File: src/rtl/alu_flag_unit.sv
// Multi-cycle ALU with a persistent {N,Z,C,V} flag register, binary and
// nibble-serial BCD add/subtract, compare and pass, behind valid/ready handshakes.
module alu_flag_unit #(
  parameter int WIDTH = 8
) (
  input  logic             clk,
  input  logic             rst_n,
  input  logic             in_valid,
  output logic             in_ready,
  input  logic [1:0]       op,
  input  logic             decimal,
  input  logic [WIDTH-1:0] operand_a,
  input  logic [WIDTH-1:0] operand_b,
  input  logic             flag_load,
  input  logic [3:0]       flag_in,
  output logic             out_valid,
  input  logic             out_ready,
  output logic [WIDTH-1:0] result,
  output logic [3:0]       flags
);

  localparam int NIB = WIDTH / 4;
  localparam int SW  = $clog2(NIB);

  localparam logic [1:0] OP_ADC  = 2'd0;
  localparam logic [1:0] OP_CMP  = 2'd2;
  localparam logic [1:0] OP_PASS = 2'd3;

  typedef enum logic [1:0] {IDLE = 2'd0, CALC = 2'd1, DONE = 2'd2} state_t;

  state_t           state_r, state_nxt_s;
  logic [1:0]       op_r;
  logic             dec_r, cin_r, dc_r;
  logic [WIDTH-1:0] a_r, b_r, sh_a_r, sh_b_r, result_r;
  logic [WIDTH-5:0] acc_r;
  logic [SW-1:0]    step_r;
  logic [3:0]       flags_r;

  logic             accept_s, last_s, cin_sel_s;
  logic [WIDTH-1:0] bin_b_s, dec_res_s, fin_res_s;
  logic [WIDTH:0]   bin_sum_s;
  logic             bin_ci_s, bin_v_s, fin_c_s, dcar_s;
  logic [4:0]       s5_s;
  logic [5:0]       d6_s;
  logic [3:0]       nib_s, fin_flags_s;

  assign in_ready  = (state_r == IDLE);
  assign out_valid = (state_r == DONE);
  assign result    = result_r;
  assign flags     = flags_r;

  assign accept_s  = in_valid && (state_r == IDLE);
  // A flag load on the accept edge supplies the carry-in for that same op.
  assign cin_sel_s = flag_load ? flag_in[1] : flags_r[1];
  assign last_s    = !dec_r || (step_r == SW'(NIB - 1));

  // Binary datapath; SBC/CMP add the inverted subtrahend, so V is the add rule on bin_b_s.
  always_comb begin
    bin_b_s   = (op_r == OP_ADC) ? b_r : ~b_r;
    bin_ci_s  = (op_r == OP_CMP) ? 1'b1 : cin_r;
    bin_sum_s = {1'b0, a_r} + {1'b0, bin_b_s} + {{WIDTH{1'b0}}, bin_ci_s};
    bin_v_s   = (a_r[WIDTH-1] == bin_b_s[WIDTH-1]) && (bin_sum_s[WIDTH-1] != a_r[WIDTH-1]);
  end

  // One BCD nibble step; dc_r is carry for ADC and not-borrow for SBC.
  always_comb begin
    s5_s = {1'b0, sh_a_r[3:0]} + {1'b0, sh_b_r[3:0]} + {4'd0, dc_r};
    d6_s = {2'd0, sh_a_r[3:0]} - {2'd0, sh_b_r[3:0]} - {5'd0, ~dc_r};
    if (op_r == OP_ADC) begin
      if (s5_s > 5'd9) begin
        nib_s  = s5_s[3:0] + 4'd6;
        dcar_s = 1'b1;
      end else begin
        nib_s  = s5_s[3:0];
        dcar_s = 1'b0;
      end
    end else begin
      if (d6_s[5]) begin
        nib_s  = d6_s[3:0] - 4'd6;
        dcar_s = 1'b0;
      end else begin
        nib_s  = d6_s[3:0];
        dcar_s = 1'b1;
      end
    end
    dec_res_s = {nib_s, acc_r};
  end

  // Final result and flag update selection.
  always_comb begin
    fin_c_s = dec_r ? dcar_s : bin_sum_s[WIDTH];
    if (op_r == OP_PASS) begin
      fin_res_s = b_r;
    end else if (dec_r) begin
      fin_res_s = dec_res_s;
    end else begin
      fin_res_s = bin_sum_s[WIDTH-1:0];
    end
    fin_flags_s[3] = fin_res_s[WIDTH-1];
    fin_flags_s[2] = (fin_res_s == {WIDTH{1'b0}});
    fin_flags_s[1] = (op_r == OP_PASS) ? flags_r[1] : fin_c_s;
    fin_flags_s[0] = op_r[1] ? flags_r[0] : bin_v_s;
  end

  // Next-state logic.
  always_comb begin
    state_nxt_s = state_r;
    case (state_r)
      IDLE:    if (in_valid) state_nxt_s = CALC; else state_nxt_s = IDLE;
      CALC:    if (last_s) state_nxt_s = DONE; else state_nxt_s = CALC;
      DONE:    if (out_ready) state_nxt_s = IDLE; else state_nxt_s = DONE;
      default: state_nxt_s = IDLE;
    endcase
  end

  // State register.
  always_ff @(posedge clk or negedge rst_n) begin
    if (!rst_n) state_r <= IDLE;
    else        state_r <= state_nxt_s;
  end

  // Operand latch, nibble sequencing, result and flag register.
  always_ff @(posedge clk or negedge rst_n) begin
    if (!rst_n) begin
      op_r     <= 2'd0;
      dec_r    <= 1'b0;
      cin_r    <= 1'b0;
      dc_r     <= 1'b0;
      a_r      <= {WIDTH{1'b0}};
      b_r      <= {WIDTH{1'b0}};
      sh_a_r   <= {WIDTH{1'b0}};
      sh_b_r   <= {WIDTH{1'b0}};
      acc_r    <= {(WIDTH-4){1'b0}};
      step_r   <= {SW{1'b0}};
      result_r <= {WIDTH{1'b0}};
      flags_r  <= 4'd0;
    end else if (state_r == IDLE) begin
      if (flag_load) flags_r <= flag_in;
      if (accept_s) begin
        op_r   <= op;
        dec_r  <= decimal && !op[1];
        cin_r  <= cin_sel_s;
        dc_r   <= cin_sel_s;
        a_r    <= operand_a;
        b_r    <= operand_b;
        sh_a_r <= operand_a;
        sh_b_r <= operand_b;
        acc_r  <= {(WIDTH-4){1'b0}};
        step_r <= {SW{1'b0}};
      end
    end else if (state_r == CALC) begin
      if (last_s) begin
        result_r <= fin_res_s;
        flags_r  <= fin_flags_s;
      end else begin
        step_r <= step_r + SW'(1);
        sh_a_r <= {4'd0, sh_a_r[WIDTH-1:4]};
        sh_b_r <= {4'd0, sh_b_r[WIDTH-1:4]};
        acc_r  <= dec_res_s[WIDTH-1:4];
        dc_r   <= dcar_s;
      end
    end
  end

endmodule
File: config.mk
export PLATFORM = asap7
export DESIGN_NAME = alu_flag_unit
export DESIGN_NICKNAME = d
export VERILOG_FILES = /design/src/rtl/alu_flag_unit.sv
export SDC_FILE = /design/constraint.sdc
export NUM_CORES = 1
export LEC_CHECK = 0
export BUFFER_PORTS_ARGS = -buffer_cell BUFx3_ASAP7_75t_R
export CAP_MARGIN = 10
export CORE_UTILIZATION = 54
export CORNER = TC
export DETAILED_ROUTE_END_ITERATION = 16
export PLACE_DENSITY = 0.89
export SETUP_SLACK_MARGIN = 50.0
export SLEW_MARGIN = 15
export SYNTH_ARGS = -nofsm -noshare
export SYNTH_HDL_FRONTEND = slang
export SYNTH_SLANG_ARGS = --single-unit
File: constraint.sdc
# times in ps, capacitances in fF
create_clock -name clk -period 450 [get_ports clk]
set_input_delay 22.5 -clock clk [delete_from_list [all_inputs] [get_ports clk]]
set_output_delay 22.5 -clock clk [all_outputs]
set_load 5 [all_outputs]
==> results.cfg, run 1 <==
[clock_network]
cts_tree = done
cts-root-buf = BUFx2
clkSlewWorstSetupHoldPaths_ps = 55
cts-buffers-inserted = 5
htree_levels = 2
clk_latency_ps = 63
cts.path.max_buffers = 2
cts_num_sinks = 56

[place]
io_buffers = 41
dp_cells = 599
place_ws_ps = -20.86
place.detailed.hpwl_um = 922.4
gp_congestion = 0.5616

[detailed_routing]
drt_pre_antenna_iters = 4
dr.first_iter.drc_count = 124
drtAntennaViolNets = 0
drc = 0
routed_via_density = 6.949
routedWlPerCell_um = 1.883
wirelength_um = 1256
vias = 4635

[min_path]
hold_path_class = primary input to flop
holdPathStages = 5

[yosys]
async_flop_share_pct = 100.0
syn_area_per_cell_sq_um = 0.1373
synth_common_cells = DFFASRHQNx1 (56), INVx1 (54), AO21x1 (41)
synth_area_leaders = DFFASRHQNx1 (36%), XNOR2x2 (6.3%), AO21x1 (6.1%)
yosysUniqueCellTypes = 40
ys_seq_elements = 56
synth_flop_cell = DFFASRHQNx1
synth_top_area_share_pct = 36.14
synth.most_common_cell = DFFASRHQNx1
synth_top_area_cell = DFFASRHQNx1
yosysSeqAreaShare_pct = 36.14
syn-cell-area_sq_um = 58.74
synth_warnings = 1
synthesis.instances = 428

[worst_setup_path]
timing.rr.end = flags[2]
setup.worst_path.end_class = flop
path_class = flop to flop
startpoint_type = flop
startpoint = sh_b_r[0]
worstPathMaxFanout = 4
required_ps = 497
ff2ff_path_depth = 15
critical_path_arrival_ps = 523
r2r_slack_ps = -26
endpoint = flags[2]
rr_startpoint = sh_b_r[0]

[global_route]
grt_pass1_vias = 4273
grt_pass1_wl_um = 2052
track_usage_pct = 10.30
grt_max_degree = 33
grt_overflow = 0

[finish]
multi_input_area_sq_um = 33.02
fillCellCount = 499
drive_gt1_share_pct = 39.93
area_growth_pct = 23.43
seq_area_sq_um = 21.23
nNetsFinal = 626
diodes = 0
final_util_pct = 68.16
stdcell_count = 667

[sta]
rsz0062_at_grt = yes
setup_viol_count_final = 5
slew_violations = 0
whs_ps = 4.712
min_period_ps = 476.3
finClkSkew_ps = 8.646
finalCritPeriodShare_pct = 105.8
final-hold-violation-count = 0
fmax_mhz = 2099
max_slew_margin_pct = 65.22
layout_setup_ws_ps = -26.31
tightest_slew_ps = 111.3

[die]
dieWidth_um = 12.43
ioPinCount = 42
row_count = 38
core_area_sq_um = 106.4
dieArea_sq_um = 154.5
die_height_um = 12.43
initial_core_util_pct = 55.22

[run_status]
violations = setup timing
outcome = complete, but fails checks

[job]
cap_violations = 0
-- flip-flops by register name (all words and copies together), names as in the netlist, 2 cells and up --
register / flops
op_r: 2
acc_r: 4
result: 8
flags: 4
state_r: 2
b_r: 8
sh_a_r: 8
a_r: 8
sh_b_r: 8
-- worst max-delay path, cell delays in order, from the launching register on --
cell and delay, ps:
DFFASRHQNx1 77, INVx1 17, NAND2x1 14, FAx1 22, INVx1 18, FAx1 23
INVx1 19, FAx1 72, AND4x1 26, AOI21x1 20, AO21x1 23, AO21x1 22
AO32x1 26, AO211x2 28, AND4x1 31, AO31x2 22
-- metal layers --
layer | wire length, um | global-route usage, % | share of wire (%) | vias up
M1 | - | - | - | 1713
M2 | 401 | 22.18 | 32 | 2558
M3 | 665 | 22.48 | 53 | 342
M4 | 164 | 3.079 | 13 | 22
M5 | 25 | 2.368 | 2.0 | 0
M6 | 0 | 0 | 0 | 0
M7 | 0 | 0 | 0 | -
-- final cells by class --
cell class,count,area share (%)
well taps,76,3.057
inverters,54,3.278
repair buffers,126,14.26
multi-input cells,291,45.55
flip-flops and latches,56,29.28
clock buffers,6,0.6033
clock inverters,2,0.6033
tie cells,56,3.378
-- cell usage in the layout (no fill, tap or decap), drive strengths merged, types with 5 or more instances in the layout --
cell       count
INV           55
OA211         19
OR3            9
AO221          5
AOI21         16
OAI21          5
NOR2          23
AND2          19
FA             8
AO32          11
DFFASRHQN     56
OR2            7
BUF          132
XNOR2         26
AND4           6
AO21          42
NAND2         31
AND3          11
TIEHI         56
OA21          19
OAI22          7
-- kinds of logic after synthesis --
group | after synthesis | synth area share [%]
xor gates and xnor gates | 26 | 7.173
adders and majority gates | 11 | 3.450
DFF | 56 | 36.14
and+or+nand+nor | 114 | 17.94
AOI/OAI and AO/OA | 140 | 27.53
other | 1 | 0.07446
buffers and inverters | 80 | 7.694
-- stage by stage --
stage	TNS [ps]	cell area, sq um
global route	-189.0	72.51
floorplan	-59.78	61.35
detailed placement	-59.51	67.00
finish	-91.73	72.51
global placement	-16.45	67.00
CTS	-63.69	72.03
-- timing repair --
item                                    CTS  global route
endpoints found under the setup margin   10            10
hold endpoints to repair                 97             1
pin swaps                                 6             5
hold buffers                             50             1
gates resized for setup                   2             1
setup buffers                             5             4
-- worst min-delay path by stage --
stage | start | endpoint | slack, ps
2_1_floorplan | rst_n | a_r[0] | 1
3_3_place_gp | operand_a[7] | a_r[7] | 47
3_5_place_dp | operand_a[7] | a_r[7] | 47
4_1_cts | flag_in[0] | flags[0] | 1
5_1_grt | op[1] | dec_r | 2
6_report | out_ready | state_r[1] | 5
Power of run 1 is left out: the tool's default activity adds up to more than one toggle a clock period on the data nets, which glitch-free logic cannot reach.
==> inputs of run 2 (changes only) <==
Settings changed: CAP_MARGIN 10 to 15, CORE_ASPECT_RATIO set to 1.25.
==> results.cfg, run 2 (synthesized netlist as in run 1, its figures left out) <==
[clock_network]
cts_tree = done
htree_levels = 2
cts.path.max_buffers = 2
clk_latency_ps = 61
cts-root-buf = BUFx4
cts-buffers-inserted = 5
cts_num_sinks = 56
clkSlewWorstSetupHoldPaths_ps = 31

[worst_setup_path]
path_class = flop to flop
cpPeakStageDelay_ps = 73
slowest_stage = FAx1
startpoint_type = flop
critical_path.top_delay_family = compound AO/OA/AOI/OAI gates
worstPathMaxFanout = 4
required_ps = 494
cp.buffers_inverters = 3
crit_path_cell_trace = INVx1 > NAND2x1 > FAx1 > INVx1 > FAx1 > INVx1 > FAx1 > AND4x1 > AOI21x1 > AO21x1 > AO21x1 > AO32x1 > AO211x2 > AND4x1 > AO31x2
setup.worst_path.end_class = flop
critical_path_arrival_ps = 514

[sta]
max_slew_margin_pct = 43.30
whs_ps = -1.914
min_period_ps = 470.3
slew_violations = 0
final-hold-violation-count = 5
tightest_slew_ps = 181.4
finalCritPeriodShare_pct = 104.5
finClkSkew_ps = 4.788
rsz0062_at_grt = yes
layout_setup_ws_ps = -20.25
fmax_mhz = 2127
setup_viol_count_final = 3

[finish]
layout_common_cells = BUFx3 (72), DFFASRHQNx1 (56), TIEHIx1 (56)
nNetsFinal = 615
final_common_cell = BUFx3
fillCellCount = 490
diodes = 0
drive_gt1_share_pct = 38.69
area_growth_pct = 22.24

[global_route]
track_usage_pct = 10.14
grt_pass1_wl_um = 1984
grt_pass1_vias = 4188
grt_max_degree = 57
grt_overflow = 0

[detailed_routing]
dr.first_iter.drc_count = 148
vias = 4528
drt_pre_antenna_iters = 3
routed_via_density = 6.830
drc = 0
wirelength_um = 1238
routedWlPerCell_um = 1.867
drtAntennaViolNets = 0

[die]
dieWidth_um = 11.33
die_height_um = 13.66
ioPinCount = 42
initial_core_util_pct = 55.77
row_count = 42
dieArea_sq_um = 154.7
core_area_sq_um = 105.3

[run_status]
violations = hold timing, setup timing
outcome = complete, but fails checks

[place]
io_buffers = 41
gp_congestion = 0.5873
place.detailed.hpwl_um = 916.5

[min_path]
hold_path_class = primary input to async pin

[job]
cap_violations = 0
run 2: stage by stage:
stage                     util (%)  setup slack, ps  instances  area [sq um]  TNS, ps
after floorplan                  -           -27.67        483         61.35   -59.78
after global routing         68.18           -35.37        663         71.81   -106.5
after detailed placement     63.50           -26.18        603         66.88   -61.57
after CTS                    67.73           -14.50        660         71.34   -25.69
final                        68.18           -20.25        663         71.81   -46.28
after global placement       63.50           -15.58        603         66.88   -31.03
run 2: area by class of cell:
type	count	area [sq um]	area share (%)
clock buffers	5	0.5103	0.7107
inverters	54	2.377	3.310
tie cells	56	2.449	3.411
multi-input cells	291	33.02	45.99
clock inverters	2	0.1458	0.2030
well taps	84	2.449	3.411
flip-flops and latches	56	21.23	29.56
repair buffers	115	9.623	13.40
run 2: metal layers:
layer / vias up / routed length (um) / global-route usage (%)
M4: 34 / 150 / 2.415
M5: 0 / 38 / 3.137
M3: 339 / 678 / 22.76
M6: 0 / 0 / 0
M7: - / 0 / 0
M1: 1689 / - / -
M2: 2466 / 371 / 20.74
run 2: final timing paths:
| check | from | end | slack [ps] | cells past startpoint |
|---|---|---|---|---|
| max in group asynchronous | rst_n | dc_r | 407 | 2 |
| min in group clk | flag_in[3] | flags[3] | 1 | 3 |
| setup reg to reg | sh_b_r[0] | flags[2] | -20 | 15 |
| hold reg to reg | flags[1] | flags[1] | 56 | 1 |
| hold / removal | rst_n | flags[3] | -2 | 2 |
| setup / recovery | sh_b_r[0] | flags[2] | -20 | 15 |
run 2: worst reg2reg max path, stage by stage (launching register included):
cell         delay, ps
DFFASRHQNx1         66
INVx1               16
NAND2x1             13
FAx1                22
INVx1               18
FAx1                24
INVx1               20
FAx1                73
AND4x1              26
AOI21x1             21
AO21x1              22
AO21x1              22
AO32x1              29
AO211x2             29
AND4x1              31
AO31x2              22
run 2: timing repair:
item | in CTS | in global routing
endpoints found under the hold margin | 88 | 0
setup buffers | 10 | 3
resized for setup | 1 | 4
gates cloned | 0 | 0
hold buffers | 40 | 0
endpoints found under the setup margin | 9 | 10
pin swaps | 11 | 5
Power of run 2 is left out for the same reason.
==> inputs of run 3 (changes only) <==
Settings changed: CORE_UTILIZATION 54 to 30, PLACE_DENSITY 0.89 to 0.61, RECOVER_POWER set to 100.
==> results.cfg, run 3 (synthesized netlist as in run 1, its figures left out) <==
[sta]
final-hold-violation-count = 0
slew_violations = 0
rsz0062_at_grt = yes
setup_viol_count_final = 2
finalCritPeriodShare_pct = 105.6
finClkSkew_ps = 5.255
tightest_slew_ps = 256.2
max_slew_margin_pct = 19.94
fmax_mhz = 2104
layout_setup_ws_ps = -25.34
min_period_ps = 475.3

[die]
ioPinCount = 42
row_count = 57
core_area_sq_um = 192.0
dieArea_sq_um = 256.1
die_height_um = 17.64
initial_core_util_pct = 30.60
dieWidth_um = 14.52

[worst_setup_path]
timing.rr.end = flags[2]
worstPathMaxFanout = 4
critical_path_arrival_ps = 521
rr_startpoint = sh_b_r[0]
setup.worst_path.end_class = flop
cpPeakStageDelay_ps = 74
required_ps = 496
slowest_stage = FAx1
startpoint_type = flop
path_class = flop to flop
r2r_slack_ps = -25
crit_path_cell_trace = INVx1 > NAND2x1 > FAx1 > INVx1 > FAx1 > INVx1 > FAx1 > AND4x1 > AOI21x1 > AO21x1 > AO21x1 > AO32x1 > AO211x2 > AND4x1 > AO31x2
ff2ff_path_depth = 15

[place]
gp_congestion = 0.5291
place.detailed.hpwl_um = 973.5
io_buffers = 41

[detailed_routing]
routed_via_density = 6.413
vias = 4425
drc = 0
wirelength_um = 1261
dr.first_iter.drc_count = 110
routedWlPerCell_um = 1.828
drt_pre_antenna_iters = 3
drtAntennaViolNets = 0

[clock_network]
clk_latency_ps = 63
cts-buffers-inserted = 5
cts-root-buf = BUFx4
cts.path.max_buffers = 2
htree_levels = 2
clkSlewWorstSetupHoldPaths_ps = 34
cts_tree = done
cts_num_sinks = 56

[finish]
fillCellCount = 927
seq_area_sq_um = 21.23
nNetsFinal = 611
multi_input_area_sq_um = 33.14
final_util_pct = 37.72
layout_common_cells = BUFx2 (60), DFFASRHQNx1 (56), TIEHIx1 (56)
final_common_cell = BUFx2
area_growth_pct = 23.26
diodes = 0
drive_gt1_share_pct = 38.72

[job]
cap_violations = 0

[global_route]
track_usage_pct = 6.155
grt_max_degree = 57
grt_overflow = 0
grt_pass1_wl_um = 2037
grt_pass1_vias = 4142

[run_status]
violations = setup timing
outcome = complete, but fails checks

[min_path]
min_delay_worst_endpoint = dec_r
hold_path_class = primary input to flop
holdPathStages = 4
hold_path.startpoint = decimal
[run 3: how the worst max path moves through the flow]
| stage | slack (ps) | to | start | cells past startpoint |
|---|---|---|---|---|
| after floorplan | -28 | flags[2] | sh_b_r[0] | 15 |
| after global placement | -14 | flags[2] | sh_a_r[0] | 14 |
| after detailed placement | -25 | flags[2] | sh_a_r[0] | 14 |
| after CTS | -25 | flags[2] | sh_b_r[0] | 15 |
| after global routing | -42 | flags[2] | sh_b_r[0] | 15 |
| final | -25 | flags[2] | sh_b_r[0] | 15 |
[run 3: layout make-up]
class | count | area share, %
Multi-Input combinational cell | 291 | 45.77
Sequential cell | 56 | 29.32
Timing Repair Buffer | 111 | 12.36
Tap cell | 114 | 4.591
Tie cell | 56 | 3.383
Inverter | 54 | 3.282
Clock buffer | 6 | 0.9867
Clock inverter | 2 | 0.3021
[run 3: stage by stage]
stage / TNS [ps] / hold WS (ps) / cell area, sq um / worst slack [ps] / cells
finish: -41.89 / 5.166 / 72.40 / -25.34 / 690
global route: -91.65 / 3.529 / 72.40 / -41.95 / 690
CTS: -40.35 / 1.309 / 72.35 / -24.90 / 689
detailed placement: -47.03 / 46.92 / 67.75 / -24.87 / 633
global placement: -25.50 / 46.67 / 67.75 / -14.17 / 633
floorplan: -59.78 / 1.337 / 61.35 / -27.67 / 483
[run 3: repair_timing]
item | in CTS | in global routing
pin swaps | 8 | 2
endpoints found under the setup margin | 9 | 9
hold buffers | 42 | 0
endpoints found under the hold margin | 96 | 0
gates resized for setup | 2 | 4
setup buffers | 6 | 1
[run 3: critical path: cells and delay by family, from the launching register on]
| kind | cells | cell delay [ps] |
|---|---|---|
| adders and majority gates | 3 | 119 |
| AOI/OAI and AO/OA | 6 | 148 |
| DFF | 1 | 67 |
| buffers and inverters | 3 | 52 |
| and+or+nand+nor | 3 | 71 |
[run 3: routing by layer]
layer | global-route usage, % | wire length [um] | up-vias
M2 | 14.23 | 504 | 2512
M3 | 12.80 | 631 | 216
M4 | 1.776 | 113 | 13
M1 | - | - | 1684
M5 | 1.059 | 12 | 0
M7 | 0 | 0 | -
M6 | 0 | 0 | 0
Power of run 3 is left out for the same reason.
